==> src/rtl/reg_write_arbiter.sv <==
// Round-robin arbiter for the register bank's single write port; drives registered one-hot wr_en and wr_data.
// Define REG_ARB_LOCK_EN to build the LOCKED state and burst counter that honour `lock` and MAX_BURST.
module reg_write_arbiter #(
    parameter int unsigned NREQ      = 4,
    parameter int unsigned WIDTH     = 8,
    parameter int unsigned NREGS     = 8,
    parameter int unsigned AW        = 3,
    parameter int unsigned MAX_BURST = 4
) (
    input  logic                    clk,
    input  logic                    rst,
    input  logic [NREQ-1:0]         req,
    input  logic [NREQ-1:0]         lock,
    input  logic [NREQ*AW-1:0]      addr,
    input  logic [NREQ*WIDTH-1:0]   data,
    output logic [NREQ-1:0]         ack,
    output logic [NREGS-1:0]        wr_en,
    output logic [WIDTH-1:0]        wr_data,
    output logic [2:0]              owner,
    output logic                    locked
);

    logic [2:0]       ptr_q, ptr_d;
    logic [NREGS-1:0] wr_en_q, wr_en_d;
    logic [WIDTH-1:0] wr_data_q, wr_data_d;
    logic [2:0]       gnt_idx;
    logic             xfer;
    logic             rr_mode;
    logic [AW-1:0]    g_addr;
    logic [WIDTH-1:0] g_data;

`ifdef REG_ARB_LOCK_EN
    typedef enum logic {IDLE, LOCKED} state_t;
    state_t     state_q, state_d;
    logic [3:0] burst_q, burst_d;
    logic       req_ptr, lock_ptr, lock_g;

    always_comb begin
        req_ptr  = 1'b0;
        lock_ptr = 1'b0;
        lock_g   = 1'b0;
        for (int unsigned i = 0; i < NREQ; i++) begin
            if (ptr_q == 3'(i)) begin
                req_ptr  = req[i];
                lock_ptr = lock[i];
            end
            if (gnt_idx == 3'(i)) lock_g = lock[i];
        end
    end

    assign rr_mode = (state_q == IDLE);
    assign locked  = (state_q == LOCKED);

    always_comb begin
        state_d = state_q;
        burst_d = burst_q;
        case (state_q)
            IDLE: begin
                if (xfer && lock_g && (MAX_BURST > 1)) begin
                    state_d = LOCKED;
                    burst_d = 4'd1;
                end
            end
            LOCKED: begin
                if (!req_ptr || !lock_ptr) begin
                    state_d = IDLE;
                    burst_d = '0;
                end else begin
                    burst_d = burst_q + 4'd1;
                    if (burst_q + 4'd1 == 4'(MAX_BURST)) begin
                        state_d = IDLE;
                        burst_d = '0;
                    end
                end
            end
            default: begin
                state_d = IDLE;
                burst_d = '0;
            end
        endcase
    end

    always_ff @(posedge clk) begin
        if (rst) begin
            state_q <= IDLE;
            burst_q <= '0;
        end else begin
            state_q <= state_d;
            burst_q <= burst_d;
        end
    end
`else
    localparam int unsigned UNUSED_MAX_BURST = MAX_BURST;
    logic unused_lock;
    assign unused_lock = ^lock;
    assign rr_mode     = 1'b1;
    assign locked      = 1'b0;
`endif

    // Descending scan so the nearest requester after ptr is the last (winning) assignment.
    always_comb begin
        gnt_idx = ptr_q;
        xfer    = 1'b0;
        if (!rst) begin
            if (rr_mode) begin
                for (int unsigned k = NREQ; k >= 1; k--) begin
                    if (req[(32'(ptr_q) + k) % NREQ]) begin
                        gnt_idx = 3'((32'(ptr_q) + k) % NREQ);
                        xfer    = 1'b1;
                    end
                end
            end else begin
                for (int unsigned i = 0; i < NREQ; i++) begin
                    if (ptr_q == 3'(i) && req[i]) xfer = 1'b1;
                end
            end
        end
    end

    always_comb begin
        ack    = '0;
        g_addr = '0;
        g_data = '0;
        for (int unsigned i = 0; i < NREQ; i++) begin
            if (gnt_idx == 3'(i)) begin
                ack[i] = xfer;
                g_addr = addr[i*AW +: AW];
                g_data = data[i*WIDTH +: WIDTH];
            end
        end
    end

    always_comb begin
        wr_en_d = '0;
        for (int unsigned r = 0; r < NREGS; r++) begin
            wr_en_d[r] = xfer && (g_addr == AW'(r));
        end
        wr_data_d = xfer ? g_data : wr_data_q;
        ptr_d     = xfer ? gnt_idx : ptr_q;
    end

    always_ff @(posedge clk) begin
        if (rst) begin
            ptr_q     <= 3'(NREQ - 1);
            wr_en_q   <= '0;
            wr_data_q <= '0;
        end else begin
            ptr_q     <= ptr_d;
            wr_en_q   <= wr_en_d;
            wr_data_q <= wr_data_d;
        end
    end

    assign wr_en   = wr_en_q;
    assign wr_data = wr_data_q;
    assign owner   = ptr_q;

endmodule
==> config.mk <==
export PLATFORM = ihp-sg13g2
export DESIGN_NAME = reg_write_arbiter
export DESIGN_NICKNAME = d
export VERILOG_FILES = /design/src/rtl/reg_write_arbiter.sv
export SDC_FILE = /design/constraint.sdc
export NUM_CORES = 1
export LEC_CHECK = 0
export BUFFER_PORTS_ARGS = -buffer_cell sg13g2_buf_2
export CORE_MARGIN = 20
export CORE_UTILIZATION = 49
export DETAILED_ROUTE_END_ITERATION = 16
export GPL_TIMING_DRIVEN = 0
export PLACE_DENSITY_LB_ADDON = 0.15
export SYNTH_ARGS = -nofsm -noshare
export SYNTH_HDL_FRONTEND = slang
export SYNTH_SLANG_ARGS = --single-unit
export TNS_END_PERCENT = 20
==> constraint.sdc <==
create_clock -name clk -period 4.3 [get_ports clk]
set_input_delay 1.075 -clock clk [delete_from_list [all_inputs] [get_ports clk]]
set_output_delay 1.075 -clock clk [all_outputs]
set_load 0.03 [all_outputs]
==> results.sh, run 1 <==
export IMPL_gp_congestion=0.6097
export IMPL_synth_ff_latch_count=19
export IMPL_antenna_cells=0
export IMPL_clock_root_buffer="buf_2"
export IMPL_start_util_pct=51.38
export IMPL_firstDrtPassIters=4
export IMPL_layout_commonest_cell="buf_2"
export IMPL_cp_required_ns=3.22
export IMPL_route_metal3_wl_mm=2.542
export IMPL_post_cts_setup_buffer_count=0
export IMPL_grt_pass1_vias=1268
export IMPL_synth_area_leaders="dfrbpq_1, mux4_1, nand2_1"
export IMPL_r2r_end="wr_data[2]"
export IMPL_p_leak_nw=96.49
export IMPL_grt_use_total_pct=7.335
export IMPL_ys_types=25
export IMPL_fin_skew_ns=0.006734
export IMPL_fin_crit_sh_pct=79.33
export IMPL_worst_r2r_cell_count=11
export IMPL_insertion_delay_ns=0.20
export IMPL_io_buffers=71
export IMPL_fin_crit_ns=3.411
export IMPL_drc=0
export IMPL_holdWs_ns=0.3026
export IMPL_metal4_length_um=28
export IMPL_drive_above_1_share_pct=38.64
export IMPL_end_kind="output pin"
export IMPL_hold_viol=0
export IMPL_clockBufferDepth=2
export IMPL_r2r_start="owner[1]"
export IMPL_synth_top_cell_area_share_pct=42.26
export IMPL_synthCells=120
export IMPL_fin_util_pct=71.48
export IMPL_die_y_um=107.0
export IMPL_max_freq_ghz=0.2932
export IMPL_arrival_ns=2.34
export IMPL_cts_sinks=19
export IMPL_tightestPinTransition_ns=0.2418
export IMPL_num_rows=17
export IMPL_metal2_length_mm=3.302
export IMPL_yosysTopAreaCell="dfrbpq_1"
export IMPL_routed_wl_mm=5.873
export IMPL_crit_type="primary input to output pin"
export IMPL_ir_drop_mv=1.556
export IMPL_clkTransAtPathRegs_ns=0.06
export IMPL_ant_nets=0
export IMPL_io_pins=78
export IMPL_cts_buffers=5
export IMPL_maxSlewViolCount=0
export IMPL_hold_end="wr_data[7]"
export IMPL_vias=1194
export IMPL_syn_to_final_growth_pct=39.13
export IMPL_hold_class="flop to flop"
export IMPL_taps=0
export IMPL_hpwl_mm=4.995
export IMPL_htreeDepth=2
export IMPL_cts_tree="built"
export IMPL_grt_overflow_total=0
export IMPL_synth_area_um2=2203
export IMPL_power_w=0.0004621
export IMPL_dp_cells=214
export IMPL_avgSynthCellArea_um2=18.36
export IMPL_crit_fanout=8
export IMPL_yosysWarnings=1
export IMPL_status="complete, no violations"
export IMPL_multiInputGateArea_um2=1101
export IMPL_drt_iter0_markers=73
export IMPL_fin_cells=220
export IMPL_seq_area_um2=930.8
export IMPL_cp_start_kind="primary input"
export IMPL_antenna_found_initial=0
export IMPL_cts_resized=0
export IMPL_avgRoutedWirePerCell_um=26.70
export IMPL_power_density_nw_per_um2=150.8
export IMPL_drv_cap=0
export IMPL_via_per_inst=5.427
export IMPL_die_w_um=107.0
export IMPL_postCtsHoldBufs=0
export IMPL_setup_tns_ns=0
export IMPL_nFillCells=208
export IMPL_finalSetupViolCount=0
export IMPL_max_slew_margin_pct=90.36
export IMPL_fin_nets=275
export IMPL_whs_path_depth=2
export IMPL_min_delay_start="wr_data[7]"
export IMPL_grt_start_max_net_pins=9
export IMPL_fp_coreArea_um2=4287
export IMPL_fanout_violations=0
export IMPL_reg2reg_slack_ns=2.63
export IMPL_rsz0062_at_grt="false"
export IMPL_seq_area_frac_synth_pct=42.26
export IMPL_dieArea_um2=11460
export IMPL_grt_pass1_wl_mm=8.625
export IMPL_final_cell_mix="buf_2, dfrbpq_1, tiehi, nand2_1, mux4_1"
==> cell usage after synthesis, drive strengths merged <==
| master | instances |
|---|---|
| nor2 | 7 |
| nor2b | 3 |
| a21oi | 9 |
| a21o | 2 |
| a22oi | 3 |
| nor4 | 1 |
| tielo | 1 |
| nand2 | 20 |
| and3 | 3 |
| a221oi | 1 |
| and2 | 2 |
| nand3 | 2 |
| mux4 | 11 |
| nand2b | 4 |
| tiehi | 1 |
| dfrbpq | 19 |
| or2 | 3 |
| inv | 3 |
| o21ai | 6 |
| nor3 | 10 |
| buf | 9 |
==> cells by family after synthesis <==
group	share of synthesized area (%)
AND/OR/NAND/NOR	21.50
AO/OA/AOI/OAI	9.468
flip-flops	42.26
buffers and inverters	7.084
multiplexers	19.03
other	0.6590
==> metal layers <==
metal | track usage [%] | vias up | share of wire [%]
Metal1 | - | 633 | -
Metal2 | 19.08 | 547 | 56
Metal5 | 0 | - | 0
Metal3 | 11.27 | 14 | 43
Metal4 | 0 | 0 | 0.48
==> registers in the layout, summed over array words and instances (netlist names) <==
register	flops
wr_en	8
owner	3
wr_data	8
==> layout make-up <==
type	count	share of cell area, %
multi-input combinational	87	35.94
sequential	19	30.37
timing repair buffer	76	22.20
tie	20	4.737
buffer	9	4.559
clock buffer	5	1.480
inverter	3	0.5329
clock inverter	1	0.1776
==> how the worst max path moves through the flow <==
stage / start / endpoint / slack, ns
detailed placement: rst / ack[0] / 0.89
CTS: rst / ack[0] / 0.89
finish: rst / ack[0] / 0.89
global placement: req[2] / ack[0] / 1.20
floorplan: rst / ack[1] / 1.30
global route: rst / ack[2] / 0.79
==> worst max-delay path: stages <==
cell and delay (ns):
buf_8 0.05, buf_1 0.15, or2_1 0.11, a21oi_1 0.03, a221oi_1 0.16, buf_4 0.18, buf_8 0.10, buf_1 0.19
and3_1 0.16, buf_2 0.12
==> stage by stage <==
step                      worst slack [ns]  area (µm²)
final                               0.8889        3065
after floorplan                      1.303        2333
after global routing                0.7890        3065
after CTS                           0.8871        3065
after global placement               1.199        2977
after detailed placement            0.8885        3014
==> report_power, final <==
group          internal, W  switching [W]
Combinational    0.0000710      0.0000671
Sequential        0.000257     0.00000494
Clock            0.0000238      0.0000385
Note: power is estimated with default switching activity, not from simulation.
==> inputs of run 2 (changes only) <==
CORE_UTILIZATION = 46   (was 49)
clock period = 3.2 ns   (was 4.3 ns; I/O delays follow)
==> results.sh, run 2 (synthesis results as in run 1) <==
export IMPL_num_rows=17
export IMPL_whs_path_depth=2
export IMPL_place_ws_ns=0.3131
export IMPL_antenna_found_initial=0
export IMPL_max_freq_ghz=0.3449
export IMPL_worst_r2r_cell_count=11
export IMPL_via_per_inst=5.509
export IMPL_vias=1212
export IMPL_final_cell_mix="buf_2, dfrbpq_1, tiehi, nand2_1, mux4_1"
export IMPL_post_cts_setup_buffer_count=0
export IMPL_maxSlewViolCount=0
export IMPL_hold_viol=0
export IMPL_cts_buffers=5
export IMPL_io_buffers=71
export IMPL_htreeDepth=2
export IMPL_die_y_um=109.2
export IMPL_grt_overflow_total=0
export IMPL_firstDrtPassIters=4
export IMPL_grt_start_max_net_pins=9
export IMPL_r2r_end="wr_data[6]"
export IMPL_power_density_nw_per_um2=204.4
export IMPL_cts_resized=0
export IMPL_max_slew_margin_pct=89.28
export IMPL_grt_use_total_pct=7.120
export IMPL_grt_pass1_vias=1251
export IMPL_taps=0
export IMPL_hpwl_mm=5.289
export IMPL_cts_sinks=19
export IMPL_final_cell_area_um2=3065
export IMPL_setup_tns_ns=0
export IMPL_routed_wl_mm=6.148
export IMPL_cts_tree="built"
export IMPL_cp_required_ns=2.40
export IMPL_fp_coreArea_um2=4411
export IMPL_rsz0062_at_grt="false"
export IMPL_avgRoutedWirePerCell_um=27.95
export IMPL_ant_nets=0
export IMPL_hold_class="flop to flop"
export IMPL_gp_congestion=0.6300
export IMPL_reg2reg_slack_ns=1.49
export IMPL_clock_root_buffer="buf_2"
export IMPL_hold_end="wr_data[6]"
export IMPL_antenna_cells=0
export IMPL_layout_commonest_cell="buf_2"
export IMPL_p_leak_nw=102.4
export IMPL_r2r_start="owner[1]"
export IMPL_tightestPinTransition_ns=0.2688
export IMPL_arrival_ns=2.10
export IMPL_drt_iter0_markers=132
export IMPL_end_kind="output pin"
export IMPL_drive_above_1_share_pct=38.64
export IMPL_clockBufferDepth=2
export IMPL_fin_crit_ns=2.899
export IMPL_fin_crit_sh_pct=90.59
export IMPL_grt_pass1_wl_mm=8.956
export IMPL_io_pins=78
export IMPL_postPlaceCellArea_um2=3014
export IMPL_clkTransAtPathRegs_ns=0.06
export IMPL_drv_cap=0
export IMPL_start_util_pct=49.94
export IMPL_crit_fanout=8
export IMPL_finalSetupViolCount=0
export IMPL_postCtsHoldBufs=0
export IMPL_ir_drop_mv=1.810
export IMPL_syn_to_final_growth_pct=39.13
export IMPL_crit_type="primary input to output pin"
export IMPL_layout_setup_ws_ns=0.3010
export IMPL_min_delay_start="wr_data[6]"
export IMPL_holdWs_ns=0.3042
export IMPL_dieArea_um2=11920
export IMPL_die_w_um=109.2
export IMPL_fin_skew_ns=0.01525
export IMPL_fin_nets=275
export IMPL_fanout_violations=0
export IMPL_insertion_delay_ns=0.21
export IMPL_status="complete, no violations"
export IMPL_cp_start_kind="primary input"
export IMPL_drc=0
==> run 2: report_power, final <==
part | total, W | switching (W) | internal [W]
Combinational | 0.000187 | 0.0000921 | 0.0000953
Sequential | 0.000351 | 0.00000665 | 0.000345
Clock | 0.0000874 | 0.0000552 | 0.0000321
Total | 0.000626 | 0.000154 | 0.000472
==> run 2: worst max-delay path by stage <==
stage                start      to  slack (ns)  cells after the start
floorplan              rst  ack[1]        0.75                      7
global placement    req[2]  ack[0]        0.65                      8
detailed placement     rst  ack[0]        0.31                     10
CTS                    rst  ack[0]        0.31                     10
global route           rst  ack[2]        0.22                     10
finish                 rst  ack[2]        0.30                     10
==> run 2: cell type report <==
cell class	instances	area [µm²]
Buffer	9	139.7
Clock inverter	1	5.443
Clock buffer	5	45.36
Timing Repair Buffer	76	680.4
Fill cell	233	1346
Sequential cell	19	930.8
Tie cell	20	145.2
Inverter	3	16.33
Multi-Input combinational cell	87	1101
==> run 2: layer usage <==
metal | GRT usage, % | wire [µm]
Metal3 | 9.726 | 2406
Metal2 | 20.00 | 3569
Metal5 | 0 | 0
Metal4 | 0.1200 | 172
==> run 2: worst max-delay path: stages <==
cell and delay (ns):
buf_8 0.05, buf_1 0.15, or2_1 0.12, a21oi_1 0.04
a221oi_1 0.19, buf_4 0.20, buf_8 0.10, buf_1 0.18
and3_1 0.15, buf_2 0.12
==> run 2: metrics by stage <==
stage / total power (W) / cells / util (%)
after global routing: 0.0006486 / 220 / 69.48
after detailed placement: 0.0005437 / 214 / 68.33
after global placement: 0.0005350 / 209 / 67.50
after floorplan: 0.0004825 / 138 / -
final: 0.0006262 / 220 / 69.48
after CTS: 0.0006260 / 220 / 69.48
==> inputs of run 3 (changes only) <==
CORE_ASPECT_RATIO = 0.9   (was default)
GPL_ROUTABILITY_DRIVEN = 0   (was default)
==> results.sh, run 3 (synthesis results as in run 1) <==
export IMPL_maxSlewViolCount=0
export IMPL_max_slew_margin_pct=89.06
export IMPL_firstDrtPassIters=4
export IMPL_use_metal3_pct=9.813
export IMPL_layout_setup_ws_ns=0.3179
export IMPL_reg2reg_slack_ns=1.51
export IMPL_power_density_nw_per_um2=211.9
export IMPL_grt_pass1_wl_mm=9.165
export IMPL_fp_coreArea_um2=4384
export IMPL_ir_drop_mv=0.7937
export IMPL_grt_start_max_net_pins=9
export IMPL_cp_start_kind="primary input"
export IMPL_setup_tns_ns=0
export IMPL_avgRoutedWirePerCell_um=27.96
export IMPL_fin_util_pct=70.53
export IMPL_die_w_um=112.9
export IMPL_fin_crit_sh_pct=90.07
export IMPL_final_cell_mix="buf_2, dfrbpq_1, tiehi, nand2_1, mux4_1"
export IMPL_layout_commonest_cell="buf_2"
export IMPL_endpoint="ack[0]"
export IMPL_num_rows=16
export IMPL_r2r_end="wr_data[6]"
export IMPL_via_per_inst=5.486
export IMPL_hold_viol=0
export IMPL_postCtsHoldBufs=0
export IMPL_hpwl_mm=5.152
export IMPL_htreeDepth=2
export IMPL_place_ws_ns=0.3244
export IMPL_cts_resized=0
export IMPL_cts_sinks=19
export IMPL_antenna_found_initial=0
export IMPL_grt_overflow_total=0
export IMPL_cp_required_ns=2.40
export IMPL_ant_nets=0
export IMPL_route_metal3_wl_mm=2.332
export IMPL_post_cts_setup_buffer_count=0
export IMPL_clockBufferDepth=2
export IMPL_die_y_um=105.6
export IMPL_insertion_delay_ns=0.18
export IMPL_drc=0
export IMPL_grt_pass1_vias=1272
export IMPL_antenna_cells=0
export IMPL_r2r_start="owner[1]"
export IMPL_cts_tree="built"
export IMPL_final_cell_area_um2=3092
export IMPL_tightestPinTransition_ns=0.2744
export IMPL_worst_r2r_cell_count=11
export IMPL_clock_root_buffer="buf_4"
export IMPL_grt_use_metal2_pct=20.48
export IMPL_crit_fanout=8
export IMPL_start_util_pct=50.25
export IMPL_busiest_layer="Metal2"
export IMPL_fin_crit_ns=2.882
export IMPL_fanout_violations=0
export IMPL_hold_class="flop to flop"
export IMPL_end_kind="output pin"
export IMPL_fin_nets=275
export IMPL_metal2_length_mm=3.659
export IMPL_grtUsagemetal4_pct=0.1231
export IMPL_status="complete, no violations"
export IMPL_routed_wl_mm=6.152
export IMPL_io_buffers=71
export IMPL_crit_type="primary input to output pin"
export IMPL_fin_skew_ns=0.006735
export IMPL_p_leak_nw=98.45
export IMPL_grt_use_total_pct=7.242
export IMPL_power_w=0.0006550
export IMPL_vias=1207
export IMPL_io_pins=78
export IMPL_cp_startpoint="rst"
export IMPL_syn_to_final_growth_pct=40.36
export IMPL_max_freq_ghz=0.3470
export IMPL_clkTransAtPathRegs_ns=0.04
export IMPL_metal4_length_um=159
export IMPL_drive_above_1_share_pct=38.64
export IMPL_nFillCells=231
export IMPL_postPlaceCellArea_um2=3014
export IMPL_rsz0062_at_grt="false"
export IMPL_dieArea_um2=11930
export IMPL_drv_cap=0
export IMPL_cts_buffers=5
export IMPL_drt_iter0_markers=107
export IMPL_taps=0
export IMPL_arrival_ns=2.08
export IMPL_finalSetupViolCount=0
run 3: final cells by class:
class,instances,area [µm²],area share [%]
Buffer,9,139.7,4.519
Sequential cell,19,930.8,30.11
Clock buffer,5,72.58,2.347
Multi-Input combinational cell,87,1101,35.62
Tie cell,20,145.2,4.695
Inverter,3,16.33,0.5282
Clock inverter,1,5.443,0.1761
Timing Repair Buffer,76,680.4,22.01
run 3: how the worst min path moves through the flow:
| stage | start | to | slack, ns | depth (start not counted) |
|---|---|---|---|---|
| floorplan | wr_data[2] | wr_data[2] | 0.37 | 2 |
| global placement | wr_data[0] | wr_data[0] | 0.28 | 2 |
| detailed placement | wr_data[5] | wr_data[5] | 0.29 | 2 |
| CTS | wr_data[5] | wr_data[5] | 0.30 | 2 |
| global route | wr_data[4] | wr_data[4] | 0.31 | 2 |
| finish | wr_data[4] | wr_data[4] | 0.30 | 2 |
run 3: power by group:
group          total, W  internal (W)  switching [W]
Combinational  0.000188     0.0000954      0.0000924
Clock          0.000114     0.0000584      0.0000553
Sequential     0.000353      0.000346     0.00000693
run 3: worst max-delay path, cell delays in order:
cell	delay, ns
buf_8	0.05
buf_1	0.15
or2_1	0.11
a21oi_1	0.03
a221oi_1	0.18
buf_4	0.20
buf_8	0.10
buf_1	0.18
and3_1	0.16
buf_2	0.12
run 3: metrics by stage:
step	hold WS, ns	instances
final	0.3000	220
after global routing	0.3132	220
after CTS	0.2974	220
after detailed placement	0.2855	214
after global placement	0.2813	209
after floorplan	0.3655	138
run 3: layer usage:
metal | part of all wire [%] | vias to the layer above
Metal5 | 0 | -
Metal4 | 2.6 | 2
Metal3 | 38 | 33
Metal2 | 59 | 535
Metal1 | - | 637
